[src/rtl/npu_log_dumper.sv]
// npu_log_dumper: reads the event count and then every live entry of the core
// or memory logger through a single-outstanding snoop port, and streams the
// result out as ADDR_WIDTH-bit words over a valid/ready handshake.
// Stream layout: count word, then per entry id, addr, flags, data (LSW first).

typedef enum logic [1:0] {
    SNOOP_CORE      = 2'd0,
    SNOOP_MEM       = 2'd1,
    GET_CORE_EVENTS = 2'd2,
    GET_MEM_EVENTS  = 2'd3
} log_snoop_req_t;

module npu_log_dumper #(
    parameter int DATA_WIDTH    = 512,
    parameter int ADDR_WIDTH    = 32,
    parameter int CORE_LOG_SIZE = 512,
    parameter int MEM_LOG_SIZE  = 512
) (
    input  logic                  clk,
    input  logic                  reset,
    input  logic                  start_i,
    input  logic                  select_mem_i,
    output logic                  busy_o,
    output logic                  done_o,
    output logic                  snoop_valid_o,
    output log_snoop_req_t        snoop_request_o,
    output logic [ADDR_WIDTH-1:0] snoop_addr_o,
    input  logic                  cl_valid_i,
    input  logic [ADDR_WIDTH-1:0] cl_req_addr_i,
    input  logic [DATA_WIDTH-1:0] cl_req_data_i,
    input  logic [ADDR_WIDTH-1:0] cl_req_id_i,
    input  logic                  cl_req_is_write_i,
    input  logic                  cl_req_is_read_i,
    output logic                  dump_valid_o,
    output logic [ADDR_WIDTH-1:0] dump_data_o,
    output logic                  dump_last_o,
    input  logic                  dump_ready_i
);

    localparam int DATA_WORDS      = DATA_WIDTH / ADDR_WIDTH;
    localparam int WORDS_PER_ENTRY = DATA_WORDS + 3;
    localparam int WORD_W          = $clog2(WORDS_PER_ENTRY + 1);
    localparam int LOG_MAX         = (CORE_LOG_SIZE > MEM_LOG_SIZE) ? CORE_LOG_SIZE : MEM_LOG_SIZE;
    localparam int K_W             = $clog2(LOG_MAX + 1);

    localparam logic [ADDR_WIDTH-1:0] CORE_SIZE_A = ADDR_WIDTH'(CORE_LOG_SIZE);
    localparam logic [ADDR_WIDTH-1:0] MEM_SIZE_A  = ADDR_WIDTH'(MEM_LOG_SIZE);
    localparam logic [WORD_W-1:0]     LAST_WORD   = WORD_W'(WORDS_PER_ENTRY - 1);

    // Parameter sanity: data must split into whole words, logs wrap by masking.
    generate
        if ((DATA_WIDTH % ADDR_WIDTH) != 0) begin : g_bad_width
            $error("npu_log_dumper: DATA_WIDTH must be a multiple of ADDR_WIDTH");
        end
        if (((CORE_LOG_SIZE & (CORE_LOG_SIZE - 1)) != 0) ||
            ((MEM_LOG_SIZE & (MEM_LOG_SIZE - 1)) != 0)) begin : g_bad_size
            $error("npu_log_dumper: log sizes must be powers of two");
        end
    endgenerate

    typedef enum logic [2:0] {
        ST_IDLE     = 3'd0,
        ST_REQ_CNT  = 3'd1,
        ST_WAIT_CNT = 3'd2,
        ST_SEND_CNT = 3'd3,
        ST_REQ_ENT  = 3'd4,
        ST_WAIT_ENT = 3'd5,
        ST_SEND_ENT = 3'd6,
        ST_DONE     = 3'd7
    } state_t;

    state_t                state_q, state_d;
    logic                  sel_mem_q, sel_mem_d;
    logic [ADDR_WIDTH-1:0] n_q, n_d;
    logic [ADDR_WIDTH-1:0] base_q, base_d;
    logic [K_W-1:0]        k_q, k_d;
    logic [WORD_W-1:0]     word_q, word_d;
    logic [ADDR_WIDTH-1:0] ent_id_q, ent_id_d;
    logic [ADDR_WIDTH-1:0] ent_addr_q, ent_addr_d;
    logic [DATA_WIDTH-1:0] ent_data_q, ent_data_d;
    logic                  ent_rd_q, ent_rd_d;
    logic                  ent_wr_q, ent_wr_d;
    logic                  busy_q, busy_d;
    logic                  done_q, done_d;
    logic                  snoop_valid_q, snoop_valid_d;
    log_snoop_req_t        snoop_request_q, snoop_request_d;
    logic [ADDR_WIDTH-1:0] snoop_addr_q, snoop_addr_d;
    logic                  dump_valid_q, dump_valid_d;
    logic [ADDR_WIDTH-1:0] dump_data_q, dump_data_d;
    logic                  dump_last_q, dump_last_d;

    logic                  xfer_s;
    logic [ADDR_WIDTH-1:0] size_s;
    logic                  cnt_over_s;
    logic [ADDR_WIDTH-1:0] cnt_n_s;
    logic [ADDR_WIDTH-1:0] cnt_base_s;
    logic [K_W-1:0]        k_next_s;
    logic                  more_s;
    logic [WORD_W-1:0]     word_inc_s;

    // Selects one stream word of a buffered entry: id, addr, flags, data LSW first.
    function automatic logic [ADDR_WIDTH-1:0] entry_word(
        input logic [WORD_W-1:0]     idx,
        input logic [ADDR_WIDTH-1:0] id,
        input logic [ADDR_WIDTH-1:0] addr,
        input logic [DATA_WIDTH-1:0] data,
        input logic                  rd,
        input logic                  wr
    );
        logic [ADDR_WIDTH-1:0] w;
        case (idx)
            WORD_W'(0): w = id;
            WORD_W'(1): w = addr;
            WORD_W'(2): w = {{(ADDR_WIDTH-2){1'b0}}, rd, wr};
            default:    w = data[(int'(idx) - 3) * ADDR_WIDTH +: ADDR_WIDTH];
        endcase
        return w;
    endfunction

    assign xfer_s     = dump_valid_q & dump_ready_i;
    assign size_s     = sel_mem_q ? MEM_SIZE_A : CORE_SIZE_A;
    assign cnt_over_s = (cl_req_id_i > size_s);
    assign cnt_n_s    = cnt_over_s ? size_s : cl_req_id_i;
    assign cnt_base_s = cnt_over_s ? (cl_req_id_i & (size_s - ADDR_WIDTH'(1))) : {ADDR_WIDTH{1'b0}};
    assign k_next_s   = k_q + K_W'(1);
    assign more_s     = (ADDR_WIDTH'(k_next_s) < n_q);
    assign word_inc_s = word_q + WORD_W'(1);

    // State and datapath registers; reset aborts any dump in flight.
    always_ff @(posedge clk or posedge reset) begin
        if (reset) begin
            state_q         <= ST_IDLE;
            sel_mem_q       <= 1'b0;
            n_q             <= {ADDR_WIDTH{1'b0}};
            base_q          <= {ADDR_WIDTH{1'b0}};
            k_q             <= {K_W{1'b0}};
            word_q          <= {WORD_W{1'b0}};
            ent_id_q        <= {ADDR_WIDTH{1'b0}};
            ent_addr_q      <= {ADDR_WIDTH{1'b0}};
            ent_data_q      <= {DATA_WIDTH{1'b0}};
            ent_rd_q        <= 1'b0;
            ent_wr_q        <= 1'b0;
            busy_q          <= 1'b0;
            done_q          <= 1'b0;
            snoop_valid_q   <= 1'b0;
            snoop_request_q <= SNOOP_CORE;
            snoop_addr_q    <= {ADDR_WIDTH{1'b0}};
            dump_valid_q    <= 1'b0;
            dump_data_q     <= {ADDR_WIDTH{1'b0}};
            dump_last_q     <= 1'b0;
        end else begin
            state_q         <= state_d;
            sel_mem_q       <= sel_mem_d;
            n_q             <= n_d;
            base_q          <= base_d;
            k_q             <= k_d;
            word_q          <= word_d;
            ent_id_q        <= ent_id_d;
            ent_addr_q      <= ent_addr_d;
            ent_data_q      <= ent_data_d;
            ent_rd_q        <= ent_rd_d;
            ent_wr_q        <= ent_wr_d;
            busy_q          <= busy_d;
            done_q          <= done_d;
            snoop_valid_q   <= snoop_valid_d;
            snoop_request_q <= snoop_request_d;
            snoop_addr_q    <= snoop_addr_d;
            dump_valid_q    <= dump_valid_d;
            dump_data_q     <= dump_data_d;
            dump_last_q     <= dump_last_d;
        end
    end

    // Next-state logic: each request state lasts one cycle, send states wait on the consumer.
    always_comb begin
        state_d = state_q;
        case (state_q)
            ST_IDLE: begin
                if (start_i) state_d = ST_REQ_CNT;
                else         state_d = ST_IDLE;
            end
            ST_REQ_CNT: state_d = ST_WAIT_CNT;
            ST_WAIT_CNT: begin
                if (cl_valid_i) state_d = ST_SEND_CNT;
                else            state_d = ST_WAIT_CNT;
            end
            ST_SEND_CNT: begin
                if (xfer_s) begin
                    if (n_q == {ADDR_WIDTH{1'b0}}) state_d = ST_DONE;
                    else                           state_d = ST_REQ_ENT;
                end else begin
                    state_d = ST_SEND_CNT;
                end
            end
            ST_REQ_ENT: state_d = ST_WAIT_ENT;
            ST_WAIT_ENT: begin
                if (cl_valid_i) state_d = ST_SEND_ENT;
                else            state_d = ST_WAIT_ENT;
            end
            ST_SEND_ENT: begin
                if (xfer_s && (word_q == LAST_WORD)) begin
                    if (more_s) state_d = ST_REQ_ENT;
                    else        state_d = ST_DONE;
                end else begin
                    state_d = ST_SEND_ENT;
                end
            end
            ST_DONE: state_d = ST_IDLE;
            default: state_d = ST_IDLE;
        endcase
    end

    // Output and datapath updates; outputs are computed for the state being entered
    // so the registered copies line up with the state register.
    always_comb begin
        sel_mem_d       = sel_mem_q;
        n_d             = n_q;
        base_d          = base_q;
        k_d             = k_q;
        word_d          = word_q;
        ent_id_d        = ent_id_q;
        ent_addr_d      = ent_addr_q;
        ent_data_d      = ent_data_q;
        ent_rd_d        = ent_rd_q;
        ent_wr_d        = ent_wr_q;
        snoop_request_d = snoop_request_q;
        snoop_addr_d    = snoop_addr_q;
        dump_data_d     = dump_data_q;
        dump_last_d     = dump_last_q;

        case (state_q)
            ST_IDLE: begin
                if (start_i) sel_mem_d = select_mem_i;
                else         sel_mem_d = sel_mem_q;
            end
            ST_WAIT_CNT: begin
                if (cl_valid_i) begin
                    n_d         = cnt_n_s;
                    base_d      = cnt_base_s;
                    dump_data_d = cnt_n_s;
                    dump_last_d = (cnt_n_s == {ADDR_WIDTH{1'b0}});
                end else begin
                    n_d = n_q;
                end
            end
            ST_SEND_CNT: begin
                if (xfer_s) k_d = {K_W{1'b0}};
                else        k_d = k_q;
            end
            ST_WAIT_ENT: begin
                if (cl_valid_i) begin
                    ent_id_d    = cl_req_id_i;
                    ent_addr_d  = cl_req_addr_i;
                    ent_data_d  = cl_req_data_i;
                    ent_rd_d    = cl_req_is_read_i;
                    ent_wr_d    = cl_req_is_write_i;
                    word_d      = {WORD_W{1'b0}};
                    dump_data_d = cl_req_id_i;
                    dump_last_d = 1'b0;
                end else begin
                    word_d = word_q;
                end
            end
            ST_SEND_ENT: begin
                if (xfer_s) begin
                    if (word_q == LAST_WORD) begin
                        word_d = {WORD_W{1'b0}};
                        k_d    = k_next_s;
                    end else begin
                        word_d      = word_inc_s;
                        dump_data_d = entry_word(word_inc_s, ent_id_q, ent_addr_q,
                                                 ent_data_q, ent_rd_q, ent_wr_q);
                        dump_last_d = (word_inc_s == LAST_WORD) && !more_s;
                    end
                end else begin
                    word_d = word_q;
                end
            end
            default: begin
                word_d = word_q;
            end
        endcase

        // A request state is only ever entered, never held, so this fires once per request.
        if (state_d == ST_REQ_CNT) begin
            snoop_request_d = sel_mem_d ? GET_MEM_EVENTS : GET_CORE_EVENTS;
        end else if (state_d == ST_REQ_ENT) begin
            snoop_request_d = sel_mem_q ? SNOOP_MEM : SNOOP_CORE;
            snoop_addr_d    = (base_d + ADDR_WIDTH'(k_d)) & (size_s - ADDR_WIDTH'(1));
        end else begin
            snoop_request_d = snoop_request_q;
        end

        snoop_valid_d = (state_d == ST_REQ_CNT) || (state_d == ST_REQ_ENT);
        dump_valid_d  = (state_d == ST_SEND_CNT) || (state_d == ST_SEND_ENT);
        busy_d        = (state_d != ST_IDLE);
        done_d        = (state_d == ST_DONE);
    end

    assign busy_o          = busy_q;
    assign done_o          = done_q;
    assign snoop_valid_o   = snoop_valid_q;
    assign snoop_request_o = snoop_request_q;
    assign snoop_addr_o    = snoop_addr_q;
    assign dump_valid_o    = dump_valid_q;
    assign dump_data_o     = dump_data_q;
    assign dump_last_o     = dump_last_q;

endmodule
[config.mk]
export PLATFORM = asap7
export DESIGN_NAME = npu_log_dumper
export DESIGN_NICKNAME = d
export VERILOG_FILES = /design/src/rtl/npu_log_dumper.sv
export SDC_FILE = /design/constraint.sdc
export NUM_CORES = 1
export LEC_CHECK = 0
export BUFFER_PORTS_ARGS = -buffer_cell BUFx2_ASAP7_75t_R
export CAP_MARGIN = 40
export CORE_MARGIN = 2
export CORE_UTILIZATION = 50
export CORNER = WC
export CTS_BUF_LIST = BUFx8_ASAP7_75t_R
export CTS_CLUSTER_DIAMETER = 50
export DETAILED_ROUTE_END_ITERATION = 6
export PLACE_DENSITY = 0.72
export SYNTH_ARGS = -nofsm -noshare
export SYNTH_HDL_FRONTEND = slang
export SYNTH_SLANG_ARGS = --single-unit
[constraint.sdc]
# times in ps, capacitances in fF
create_clock -name clk -period 4070 [get_ports clk]
set_clock_uncertainty 15 [all_clocks]
set_input_delay 407 -clock clk [delete_from_list [all_inputs] [get_ports clk]]
set_output_delay 407 -clock clk [all_outputs]
set_load 0.5 [all_outputs]
[asap7_excerpts/config.mk]
# Excerpt of asap7/config.mk
# A value set with ?= is a default, which the design's own settings replace.
export DONT_USE_CELLS          = *x1p*_ASAP7* *xp*_ASAP7*
export DONT_USE_CELLS          += SDF* ICG*
export MIN_ROUTING_LAYER       ?= M2
export MIN_CLK_ROUTING_LAYER   ?= M4
export MAX_ROUTING_LAYER       ?= M7
[asap7_excerpts/tech.lef]
# Excerpt of asap7/lef/asap7_tech_1x_201209.lef
LAYER M1
  TYPE ROUTING ;
  DIRECTION VERTICAL ;
  PITCH 0.036 ;
  WIDTH 0.018 ;
END M1
LAYER M2
  TYPE ROUTING ;
  DIRECTION HORIZONTAL ;
  WIDTH 0.018 ;
  PITCH 0.045 0.036 ;
END M2
LAYER M3
  TYPE ROUTING ;
  DIRECTION VERTICAL ;
  PITCH 0.036 ;
  WIDTH 0.018 ;
END M3
LAYER M4
  TYPE ROUTING ;
  DIRECTION HORIZONTAL ;
  PITCH 0.048 ;
  WIDTH 0.024 ;
END M4
LAYER M5
  TYPE ROUTING ;
  DIRECTION VERTICAL ;
  PITCH 0.048 ;
  WIDTH 0.024 ;
END M5
LAYER M6
  TYPE ROUTING ;
  DIRECTION HORIZONTAL ;
  PITCH 0.064 ;
  WIDTH 0.032 ;
END M6
LAYER M7
  TYPE ROUTING ;
  DIRECTION VERTICAL ;
  PITCH 0.064 ;
  WIDTH 0.032 ;
  TYPE ROUTING ;
  DIRECTION VERTICAL ;
END M7
# Excerpt of asap7/lef/asap7sc7p5t_28_R_1x_220121a.lef
SITE asap7sc7p5t
  CLASS CORE ;
  SIZE 0.054 BY 0.270 ;
END asap7sc7p5t
[asap7_excerpts/setRC.tcl]
# Excerpt of asap7/setRC.tcl
# kohm/um and fF/um, for estimates until the routed wires are extracted.
set_layer_rc -layer M2 -resistance 4.62311E-02 -capacitance 1.84542E-01
set_layer_rc -layer M3 -resistance 3.63251E-02 -capacitance 1.53955E-01
set_layer_rc -layer M4 -resistance 2.03083E-02 -capacitance 1.89434E-01
set_layer_rc -layer M5 -resistance 1.93005E-02 -capacitance 1.71593E-01
set_layer_rc -layer M6 -resistance 1.18619E-02 -capacitance 1.76146E-01
set_layer_rc -layer M7 -resistance 1.25311E-02 -capacitance 1.47030E-01
set_wire_rc -signal -resistance 3.23151E-02 -capacitance 1.73323E-01
set_wire_rc -clock -resistance 5.13971E-02 -capacitance 1.44549E-01
[asap7_excerpts/cells.lib]
/* Excerpt of the cell library that the flow read, with its values unchanged. Cells: for some kinds
   of gate, the type with the most total area after synthesis of run 1. Some cells of the worst
   setup path after synthesis of run 1 are included. Some of that path's arcs have their delay
   table, with only the index points near the path's slews and loads. Of an arc's conditions, only
   those that set its delay on the path are kept. All files have the units and conditions of the
   first. Other cells, attributes and tables are omitted. */
/* asap7/lib/NLDM/asap7sc7p5t_AO_RVT_SS_nldm_211120.lib.gz */
library (asap7sc7p5t_AO_RVT_SS_nldm_211120) {
  delay_model : table_lookup;
  capacitive_load_unit (1,ff);
  leakage_power_unit : "1pW";
  time_unit : "1ps";
  voltage_unit : "1V";
  input_threshold_pct_fall : 50;
  input_threshold_pct_rise : 50;
  nom_temperature : 100;
  nom_voltage : 0.63;
  output_threshold_pct_fall : 50;
  output_threshold_pct_rise : 50;
  slew_lower_threshold_pct_fall : 10;
  slew_lower_threshold_pct_rise : 10;
  slew_upper_threshold_pct_fall : 90;
  slew_upper_threshold_pct_rise : 90;
  operating_conditions (PVT_0P63V_100C) {
    process : 1;
    temperature : 100;
    voltage : 0.63;
  }
  lu_table_template (delay_template_7x7_x1) {
    variable_1 : input_net_transition;
    variable_2 : total_output_net_capacitance;
  }
  cell (AO22x1_ASAP7_75t_R) {
    area : 0.13122;
    pin (Y) {
      direction : output;
      function : "(A1 * A2) + (B1 * B2)";
      timing () {
        related_pin : "B1";
        timing_sense : positive_unate;
        timing_type : combinational;
        when : "(!A1 * A2 * B2)";
        cell_fall (delay_template_7x7_x1) {
          index_1 ("20, 40, 80");
          index_2 ("0.72, 1.44, 2.88");
          values ( \
            "41.4585, 46.5315, 54.9973", \
            "47.8539, 52.953, 61.3617", \
            "58.5757, 63.8016, 72.3839" \
          );
        }
      }
    }
    pin (A1) {
      direction : input;
      capacitance : 0.347415;
    }
    pin (A2) {
      direction : input;
      capacitance : 0.380679;
    }
    pin (B1) {
      direction : input;
      capacitance : 0.36981;
    }
    pin (B2) {
      direction : input;
      capacitance : 0.395381;
    }
  }
}
/* asap7/lib/NLDM/asap7sc7p5t_INVBUF_RVT_SS_nldm_220122.lib.gz */
library (asap7sc7p5t_INVBUF_RVT_SS_nldm_211120) {
  lu_table_template (delay_template_7x7_x1) {
    variable_1 : input_net_transition;
    variable_2 : total_output_net_capacitance;
  }
  cell (BUFx2_ASAP7_75t_R) {
    area : 0.0729;
    leakage_power () {
      value : 1885.9;
    }
    pin (Y) {
      direction : output;
      function : "A";
      timing () {
        related_pin : "A";
        timing_sense : positive_unate;
        timing_type : combinational;
        cell_fall (delay_template_7x7_x1) {
          index_1 ("10, 20");
          index_2 ("1.44, 2.88");
          values ( \
            "29.3422, 33.9744", \
            "32.9584, 37.607" \
          );
        }
      }
    }
    pin (A) {
      direction : input;
      capacitance : 0.5065;
    }
  }
  cell (INVx1_ASAP7_75t_R) {
    area : 0.04374;
    pin (Y) {
      direction : output;
      function : "!A";
      timing () {
        related_pin : "A";
        timing_sense : negative_unate;
        timing_type : combinational;
        cell_fall (delay_template_7x7_x1) {
          index_1 ("40, 80");
          index_2 ("1.44, 2.88");
          values ( \
            "23.5335, 31.9242", \
            "32.2549, 44.0278" \
          );
        }
      }
    }
    pin (A) {
      direction : input;
      capacitance : 0.578766;
    }
  }
}
/* asap7/lib/NLDM/asap7sc7p5t_OA_RVT_SS_nldm_211120.lib.gz */
library (asap7sc7p5t_OA_RVT_SS_nldm_211120) {
  lu_table_template (delay_template_7x7_x1) {
    variable_1 : input_net_transition;
    variable_2 : total_output_net_capacitance;
  }
  cell (OA21x2_ASAP7_75t_R) {
    area : 0.10206;
    leakage_power () {
      value : 2495.68;
    }
    pin (Y) {
      direction : output;
      function : "(A1 * B) + (A2 * B)";
    }
    pin (A1) {
      direction : input;
      capacitance : 0.513005;
    }
    pin (A2) {
      direction : input;
      capacitance : 0.542924;
    }
    pin (B) {
      direction : input;
      capacitance : 0.531608;
    }
  }
  cell (OA221x2_ASAP7_75t_R) {
    area : 0.23328;
    pin (Y) {
      direction : output;
      function : "(A1 * B1 * C) + (A1 * B2 * C) + (A2 * B1 * C) + (A2 * B2 * C)";
      timing () {
        related_pin : "A1";
        timing_sense : positive_unate;
        timing_type : combinational;
        when : "(!A2 * B1 * B2 * C)";
        cell_fall (delay_template_7x7_x1) {
          index_1 ("10, 20, 40");
          index_2 ("1.44, 2.88");
          values ( \
            "54.8785, 60.9015", \
            "57.1822, 63.1903", \
            "62.0324, 68.0024" \
          );
        }
      }
    }
    pin (A1) {
      direction : input;
      capacitance : 0.803396;
    }
    pin (A2) {
      direction : input;
      capacitance : 0.862698;
    }
    pin (B1) {
      direction : input;
      capacitance : 0.78509;
    }
    pin (B2) {
      direction : input;
      capacitance : 0.84716;
    }
    pin (C) {
      direction : input;
      capacitance : 0.839372;
    }
  }
}
/* asap7/lib/NLDM/asap7sc7p5t_SEQ_RVT_SS_nldm_220123.lib */
library (asap7sc7p5t_SEQ_RVT_SS_nldm_220123) {
  cell (DFFASRHQNx1_ASAP7_75t_R) {
    area : 0.37908;
    leakage_power () {
      value : 4004.39;
    }
    pin (QN) {
      direction : output;
      function : "IQN";
    }
    pin (CLK) {
      direction : input;
      capacitance : 0.433982;
    }
    pin (D) {
      direction : input;
      capacitance : 0.527811;
    }
    pin (RESETN) {
      direction : input;
      capacitance : 0.704025;
    }
    pin (SETN) {
      direction : input;
      capacitance : 1.02641;
    }
    ff (IQN,IQNN) {
      clear : "!SETN";
      clocked_on : "CLK";
      next_state : "!D";
      preset : "!RESETN";
    }
  }
}
/* asap7/lib/NLDM/asap7sc7p5t_SIMPLE_RVT_SS_nldm_211120.lib.gz */
library (asap7sc7p5t_SIMPLE_RVT_SS_nldm_211120) {
  lu_table_template (delay_template_7x7_x1) {
    variable_1 : input_net_transition;
    variable_2 : total_output_net_capacitance;
  }
  cell (AND2x2_ASAP7_75t_R) {
    area : 0.08748;
    pin (Y) {
      direction : output;
      function : "(A * B)";
      timing () {
        related_pin : "A";
        timing_sense : positive_unate;
        timing_type : combinational;
        cell_fall (delay_template_7x7_x1) {
          index_1 ("5, 10, 20");
          index_2 ("1.44, 2.88");
          values ( \
            "29.7527, 34.4868", \
            "31.3607, 36.1011", \
            "34.9035, 39.6551" \
          );
        }
      }
    }
    pin (A) {
      direction : input;
      capacitance : 0.447496;
    }
    pin (B) {
      direction : input;
      capacitance : 0.490388;
    }
  }
  cell (FAx1_ASAP7_75t_R) {
    area : 0.20412;
    pin (CON) {
      direction : output;
      function : "(!A * !B) + (!A * !CI) + (!B * !CI)";
      timing () {
        related_pin : "CI";
        timing_sense : negative_unate;
        timing_type : combinational;
        when : "(!A * B)";
        cell_rise (delay_template_7x7_x1) {
          index_1 ("5, 10, 20");
          index_2 ("0.72, 1.44");
          values ( \
            "27.9516, 37.3704", \
            "29.31, 38.8267", \
            "32.0129, 41.5366" \
          );
        }
      }
    }
    pin (SN) {
      direction : output;
      function : "(A * B * !CI) + (A * !B * CI) + (!A * B * CI) + (!A * !B * !CI)";
    }
    pin (A) {
      direction : input;
      capacitance : 1.68142;
    }
    pin (B) {
      direction : input;
      capacitance : 1.83977;
    }
    pin (CI) {
      direction : input;
      capacitance : 1.3961;
    }
  }
  cell (NAND2x1_ASAP7_75t_R) {
    area : 0.08748;
    leakage_power () {
      value : 1019.9;
    }
    pin (Y) {
      direction : output;
      function : "(!A) + (!B)";
    }
    pin (A) {
      direction : input;
      capacitance : 0.924899;
    }
    pin (B) {
      direction : input;
      capacitance : 0.924444;
    }
  }
  cell (XNOR2x2_ASAP7_75t_R) {
    area : 0.16038;
    pin (Y) {
      direction : output;
      function : "(A * B) + (!A * !B)";
      timing () {
        related_pin : "B";
        timing_sense : negative_unate;
        timing_type : combinational;
        when : "!A";
        cell_rise (delay_template_7x7_x1) {
          index_1 ("10, 20");
          index_2 ("1.44, 2.88, 5.76");
          values ( \
            "43.8185, 49.056, 58.6787", \
            "46.7809, 52.0103, 61.6559" \
          );
        }
      }
    }
    pin (A) {
      direction : input;
      capacitance : 0.902191;
    }
    pin (B) {
      direction : input;
      capacitance : 0.858791;
    }
  }
}
# [Use of the excerpt's cells after synthesis of run 1]
[synth_cell_usage] lib_cell="DFFASRHQNx1" n=664 area_um2=251.709
[synth_cell_usage] lib_cell="OA21x2" n=687 area_um2=70.115
[synth_cell_usage] lib_cell="NAND2x1" n=756 area_um2=66.135
[synth_cell_usage] lib_cell="BUFx2" n=302 area_um2=22.016
[synth_cell_usage] lib_cell="INVx1" n=236 area_um2=10.323
[synth_cell_usage] lib_cell="AND2x2" n=94 area_um2=8.223
[synth_cell_usage] lib_cell="AO22x1" n=24 area_um2=3.149
[synth_cell_usage] lib_cell="XNOR2x2" n=18 area_um2=2.887
[synth_cell_usage] lib_cell="FAx1" n=2 area_um2=0.408
[synth_cell_usage] lib_cell="OA221x2" n=1 area_um2=0.233
[synth_cell_usage] lib_cell="types not in the excerpt (34)" n=735 area_um2=78.557
[synth_cell_usage] lib_cell="total" n=3519 area_um2=513.755

# [Worst setup path after synthesis of run 1, arc by arc]
# Ideal clock, no wire load.
[synth_launch] kind="input to register" input_arrival_ps=407.0
[synth_path_arcs] lib_cell="OR4x1" pins="D -> Y" edges="fall -> fall" input_transition_ps=0.0 load_cap_fF=0.52 cell_delay_ps=54.2 out_arrival_ps=461.2
[synth_path_arcs] lib_cell="OR4x1" pins="D -> Y" edges="fall -> fall" input_transition_ps=20.3 load_cap_fF=3.17 cell_delay_ps=77.9 out_arrival_ps=539.0
[synth_path_arcs] lib_cell="OA31x2" pins="A1 -> Y" edges="fall -> fall" input_transition_ps=46.9 load_cap_fF=1.83 cell_delay_ps=46.3 out_arrival_ps=585.4
[synth_path_arcs] lib_cell="AO22x1" pins="B1 -> Y" edges="fall -> fall" input_transition_ps=22.8 load_cap_fF=0.51 cell_delay_ps=40.8 out_arrival_ps=626.2
[synth_path_arcs] lib_cell="BUFx2" pins="A -> Y" edges="fall -> fall" input_transition_ps=15.7 load_cap_fF=1.86 cell_delay_ps=32.8 out_arrival_ps=659.0
[synth_path_arcs] lib_cell="AND2x2" pins="A -> Y" edges="fall -> fall" input_transition_ps=17.0 load_cap_fF=1.40 cell_delay_ps=33.7 out_arrival_ps=692.7
[synth_path_arcs] lib_cell="FAx1" pins="CI -> CON" edges="fall -> rise" input_transition_ps=15.3 load_cap_fF=0.58 cell_delay_ps=28.9 out_arrival_ps=721.5
[synth_path_arcs] lib_cell="INVx1" pins="A -> Y" edges="rise -> fall" input_transition_ps=52.8 load_cap_fF=1.86 cell_delay_ps=29.1 out_arrival_ps=750.6
[synth_path_arcs] lib_cell="OA31x2" pins="B1 -> Y" edges="fall -> fall" input_transition_ps=31.0 load_cap_fF=0.51 cell_delay_ps=45.9 out_arrival_ps=796.5
[synth_path_arcs] lib_cell="OA22x2" pins="B2 -> Y" edges="fall -> fall" input_transition_ps=16.0 load_cap_fF=1.32 cell_delay_ps=42.1 out_arrival_ps=838.6
[synth_path_arcs] lib_cell="OA221x2" pins="A1 -> Y" edges="fall -> fall" input_transition_ps=18.2 load_cap_fF=1.44 cell_delay_ps=56.8 out_arrival_ps=895.4
[synth_path_arcs] lib_cell="OA21x2" pins="A2 -> Y" edges="fall -> fall" input_transition_ps=21.5 load_cap_fF=0.77 cell_delay_ps=38.3 out_arrival_ps=933.6
[synth_path_arcs] lib_cell="XNOR2x2" pins="B -> Y" edges="fall -> rise" input_transition_ps=14.6 load_cap_fF=0.54 cell_delay_ps=41.9 out_arrival_ps=975.6
[synth_path_arcs] lib_cell="OA21x2" pins="A2 -> Y" edges="rise -> rise" input_transition_ps=13.6 load_cap_fF=0.53 cell_delay_ps=28.7 out_arrival_ps=1004.2
[synth_capture] t_arrival_ps=1004.2 required_ps=4020.9 slack_ps=3016.7

==> out/results.tsv, run 1 <==
metric	value	unit
core_area	1020	um^2
synth-async-reset-ratio	100	%
clock_sinks	664	
ys.flop_type	DFFASRHQNx1	
row_count	118	
start_kind	input port	
hold_class	reg -> reg	
drt_iter0_markers	1247	
clk_latency	142	ps
synthTopCellsByCount	NAND2x1, OA21x2, DFFASRHQNx1, BUFx2, INVx1	
leakage	5.62	uW
path_clk_slew	22	ps
fin_util	58.9	%
io_buffer_count	631	
r2r_slack	2950	ps
period_minus_slack	1208	ps
slowest_delay	160	ps
yosysSeqAreaShare	49.0	%
place_congestion	0.591	
slew_headroom	1.27	%
numCtsBuffers	85	
hold_buffers	0	
finalHoldViolations	0	
status	finished, final reports clean	
routed_wl	15500	um
fin_tns_setup	0	ps
netlist_instances	3519	
start_util	50.4	%
die_w	36.1	um
setup_violations	0	
synth.distinct_cells	44	
first_pass_iters	4	
tightestPinTransition	316	ps
maxSlewViolCount	0	
max_cap_violations	0	
slowest_stage	BUFx5	
crit_chain	BUFx2 -> INVx1 -> OR4x2 -> BUFx5 -> BUFx5 -> BUFx6f -> BUFx5 -> OA21x2	
die_area	1300	um^2
crit_fanout	91	
final.period_utilization	29.7	%
die_h	36.1	um
crit_family	buffers and inverters	
grt_pass1_wl	21700	um
crit_type	in -> reg	
nNetsFinal	5247	
rr_worst_depth	7	
synth.most_common_cell	NAND2x1	
synth_seq_cells	664	
vdd_drop_max	0.000631	V
cts_resized	0	
ant_nets	0	
r2r-end	ent_data_q[338]	
worst-path-stages	8	
cts_tree	done	
grt_pass1_vias	32900	
dp_cells	4870	
dp_hpwl	11600	um
yosys.area.top_type	DFFASRHQNx1	
layout-drive-gt1-share	39.5	%
path_buf_inv	6	
num_vias	38600	
rsz0062_at_grt	no	
powerDensity	1420	nW/um^2
worstPathRequired	4159	ps
cts_root_buffer	BUFx8	
crit_arrival	1297	ps
nFillCells	5588	
antennaDiodeCount	0	
dpl_cell_area	581	um^2
via_per_inst	7.71	
instances_no_fill	5010	
htreeDepth	3	
wl_per_cell	3.09	um
netlist_area	514	um^2
startpoint	cl_valid_i	
r2r_start	state_q[1]	
drc	0	
area_growth	16.8	%
syn_area_per_cell	0.146	um^2
yosys_warnings	1	
io_pins	655	
cp_common_cell	BUFx5	
cts_setup_buffers	0	
grt_overflow	0	
final_area	600	um^2
grt_start_max_net_pins	103	
netlist.area_leader.share	49.0	%
endpoint	ent_data_q[338]	
max-clock-path-buffers	3	
end_kind	flip-flop	
timing.fmax	828	MHz
synth_area_leaders	DFFASRHQNx1, OA21x2, NAND2x1	
grtUsageTotal	13.7	%
-- state kept, by name (all words and copies together), names as in the netlist, 2 cells and up --
signal,cells
n_q,10
dump_data_o,32
ent_id_q,32
ent_addr_q,32
word_q,5
state_q,3
base_q,9
snoop_request_o,2
k_q,10
snoop_addr_o,9
ent_data_q,512
-- cells by family after synthesis --
group           count (synthesis)  synth area share, %
flops                         664                 49.0
simple gates                 1093                 18.7
other cells                     2               0.0170
xor+xnor                       24                0.755
buf+inv                       546                 6.47
compound gates               1187                 24.9
fa+ha+maj                       3                0.105
-- stage by stage --
step	hold slack, ps	total power [uW]	setup WS, ps
2_1_floorplan	65.7	657	376
3_3_place_gp	68.8	724	2789
3_5_place_dp	69.6	727	2780
4_1_cts	69.6	847	2926
5_1_grt	72.1	876	2870
6_report	70.6	850	2862
-- layout make-up --
class	instances	area, um^2	share of cell area (%)
clock buffer	99	17.3	2.89
clock inverter	41	2.14	0.357
inverter	236	10.4	1.74
multi-input combinational	2307	229	38.1
sequential	664	252	41.9
tap	296	8.63	1.44
tie	687	30.0	5.01
timing repair buffer	680	51.2	8.53
-- how the worst min path moves through the flow --
| stage | depth (start not counted) | end | from | slack, ps |
|---|---|---|---|---|
| 2_1_floorplan | 1 | dump_data_o[11] | dump_data_o[11] | 66 |
| 3_3_place_gp | 1 | dump_data_o[23] | dump_data_o[23] | 69 |
| 3_5_place_dp | 1 | dump_data_o[23] | dump_data_o[23] | 70 |
| 4_1_cts | 1 | dump_data_o[23] | dump_data_o[23] | 70 |
| 5_1_grt | 1 | dump_data_o[23] | dump_data_o[23] | 72 |
| 6_report | 1 | dump_data_o[23] | dump_data_o[23] | 71 |
-- per-layer routing --
metal  vias up  wire [um]  part of all wire (%)  global-route usage [%]
M1       13400          -                     -                       -
M3        3209       6890                    45                    25.2
M5          10        991                   6.4                    5.32
M4         560       2570                    17                    7.07
M7           -          0                     0                       0
M2       21400       5000                    32                    30.6
M6           0          6                 0.039                       0
-- placed cells by master, fill, tap and decap left out, drive strengths merged, types with 5 or more instances in the layout --
cell type / synthesis / final
OAI21: 15 / 15
AOI21: 16 / 16
OA22: 10 / 10
AO31: 5 / 5
OAI22: 22 / 22
OA31: 6 / 6
OR2: 33 / 33
AO21: 162 / 162
AND3: 46 / 46
AO221: 19 / 19
BUF: 310 / 779
XOR2: 5 / 5
XNOR2: 19 / 19
TIELO: 1 / 23
NOR2: 26 / 26
AND4: 9 / 9
NAND2: 756 / 756
OR3: 105 / 105
OA21: 687 / 687
AO32: 8 / 8
DFFASRHQN: 664 / 664
OR5: 6 / 6
OA211: 191 / 191
AO22: 24 / 24
INV: 236 / 277
OR4: 15 / 15
AND2: 94 / 94
TIEHI: 1 / 664
OA222: 12 / 12
-- report_power, final --
group          switching [uW]  leakage [uW]  internal [uW]
Sequential               53.5          1.79            259
Clock                    55.2         0.350           65.9
Combinational             188          3.48            222
No activity file was read; power rests on OpenSTA's default activity.
==> run 2: changes to the inputs <==
==> constraint.sdc (replaced) <==
# times in ps, capacitances in fF
create_clock -name clk -period 1190 [get_ports clk]
set_clock_uncertainty 15 [all_clocks]
set_input_delay 119 -clock clk [delete_from_list [all_inputs] [get_ports clk]]
set_output_delay 119 -clock clk [all_outputs]
set_load 0.5 [all_outputs]
==> run 2 against run 1 <==
- the run now ends with slew limit unresolved
- combinational power rose to 3.5 times the previous value
- global-route usage rose by 0.90 points
- clock-buffer cell count rose by 5
- cell count rose by 11%
- via count rose by 9.7%
- register-to-register slack got worse by 2700 ps
- setup slack got worse by 2600 ps
- critical path depth rose by 2
- clock power rose to 3.5 times the previous value
- cell area rose by 6.8%
- critical endpoint is now dump_data_o[19]
- largest cell class unchanged
- largest power group unchanged
==> out/results.tsv, run 2 (synthesis results as in run 1) <==
metric	value	unit	change
slew_headroom	-2.97	%	-4.2 points
drt_iter0_markers	1508		+21%
switchingPower	1040	uW	+250%
regMostFlops	ent_data_q		
maxSlewViolCount	41		+41
worstPathRequired	1277	ps	-2882 ps
hold_ws	8.92	ps	-61.7 ps
cts_setup_buffers	0		unchanged
max_cap_violations	0		unchanged
layout-drive-gt1-share	45.9	%	+6.4 points
status	finished with violations		
instances_no_fill	5564		+11%
timing.fmax	1110	MHz	
place_congestion	0.623		+5.4%
slowest_stage	BUFx2		
p_sw_share	35.3	%	+0.35 points
p_clk_share	14.6	%	+0.3 points
io_buffer_count	631		unchanged
end_kind	flip-flop		
clk_latency	138	ps	-4 ps
drc	0		unchanged
routed_wl	16600	um	+7.7%
numCtsBuffers	85		unchanged
mostFrequentLayoutCells	BUFx2, NAND2x1, OA21x2		
path_clk_slew	23	ps	about the same
area_growth	24.8	%	
fin_tns_setup	0	ps	unchanged
p_int	1900	uW	+250%
hold_class	in -> async		
row_count	118		unchanged
largest_register_ffs	512		unchanged
grtUsageTotal	14.6	%	+0.90 points
dpl_cell_area	580	um^2	about the same
antennaDiodeCount	0		unchanged
rsz0062_at_grt	no		
grt_pass1_wl	23400	um	+7.5%
die_area	1300	um^2	unchanged
clock_sinks	664		unchanged
die_w	36.1	um	unchanged
via_per_inst	7.62		-1.2%
violations	slew limit		
grt_pass1_vias	36500		+11%
leakage	6.16	uW	+9.5%
first_pass_iters	4		unchanged
num_vias	42400		+9.7%
finalHoldViolations	0		unchanged
cts_resized	0		unchanged
rr_worst_depth	10		+3
p_comb_share	48.5	%	-0.2 points
powerDensity	4590	nW/um^2	+220%
tightestPinTransition	330	ps	+13.6 ps
htreeDepth	3		unchanged
crit_arrival	990	ps	-307 ps
crit_chain	BUFx2 -> AND2x2 -> XNOR2x2 -> BUFx2 -> OR3x1 -> AND3x1 -> OA21x2 -> OA21x2 -> AO21x1 -> AO21x1		
io_pins	655		unchanged
start_util	50.4	%	unchanged
crit_fanout	26		-71%
cts_root_buffer	BUFx8		
vdd_drop_max	0.00258	V	+310%
final_area	641	um^2	+6.8%
nNetsFinal	5797		+10%
slowest_delay	137	ps	-23 ps
die_h	36.1	um	unchanged
start_kind	flip-flop		
sequentialPowerShare	36.9	%	about the same
setup_violations	0		unchanged
final_common_cell	BUFx2		
grt_overflow	0		unchanged
dp_hpwl	12100	um	+4.0%
dp_cells	4864		-0.12%
final.period_utilization	75.9	%	
grt_start_max_net_pins	104		+0.97%
cts_tree	done		
max-clock-path-buffers	3		unchanged
multiInputGateArea	229	um^2	unchanged
crit_type	reg -> reg		
core_area	1020	um^2	unchanged
wl_per_cell	2.99	um	-3.1%
nFillCells	5215		-6.7%
ant_nets	0		unchanged
ff_latch_area	252	um^2	unchanged
period_minus_slack	903	ps	
[run 2: through the flow]
stage | setup WS, ps | total power [uW] | utilization, %
after floorplan | 254 | 2210 | -
after global placement | 300 | 2460 | 57.0
after detailed placement | 300 | 2470 | 57.0
after CTS | 294 | 2910 | 62.8
after global routing | 267 | 3020 | 63.0
final | 287 | 2950 | 63.0
[run 2: timing repair]
item,4_1_cts,5_1_grt
endpoints found under the hold margin,555,28
hold buffers,528,28
setup endpoints to repair,0,0
[run 2: metal layers]
layer,GRT usage [%],wire [um],up-vias
M5,4.51,850,14
M7,0,0,-
M4,8.39,3120,573
M1,-,-,14500
M2,31.7,5020,23300
M6,0,15,0
M3,27.8,7640,4031
[run 2: final timing paths]
check | slack, ps | startpoint | to
max | 287 | word_q[2] | dump_data_o[19]
min | 9 | reset | ent_data_q[221]
max reg2reg | 287 | word_q[2] | dump_data_o[19]
min reg2reg | 70 | dump_data_o[7] | dump_data_o[7]
max in group asynchronous | 759 | reset | ent_data_q[403]
min in group clk | 9 | cl_req_data_i[46] | ent_data_q[46]
[run 2: layout make-up]
class	count	area share [%]
flip-flops and latches	664	39.3
well taps	296	1.35
tie cells	687	4.69
clock buffers	104	2.84
inverters	236	1.65
clock inverters	40	0.318
multi-input cells	2307	35.7
repair buffers	1230	14.2
[run 2: power by group through the flow]
stage	Combinational [uW]	Sequential [uW]	Clock [uW]
2_1_floorplan	1150	1060	0
3_3_place_gp	1370	1090	0
3_5_place_dp	1380	1090	0
4_1_cts	1400	1080	427
5_1_grt	1470	1100	446
6_report	1430	1090	429
[run 2: worst max-delay path: cells and delay by family, from the launching register on]
| family | cells | cell delay [ps] |
|---|---|---|
| flops | 1 | 93 |
| simple gates | 3 | 242 |
| buf+inv | 2 | 220 |
| compound gates | 4 | 130 |
| xor+xnor | 1 | 136 |
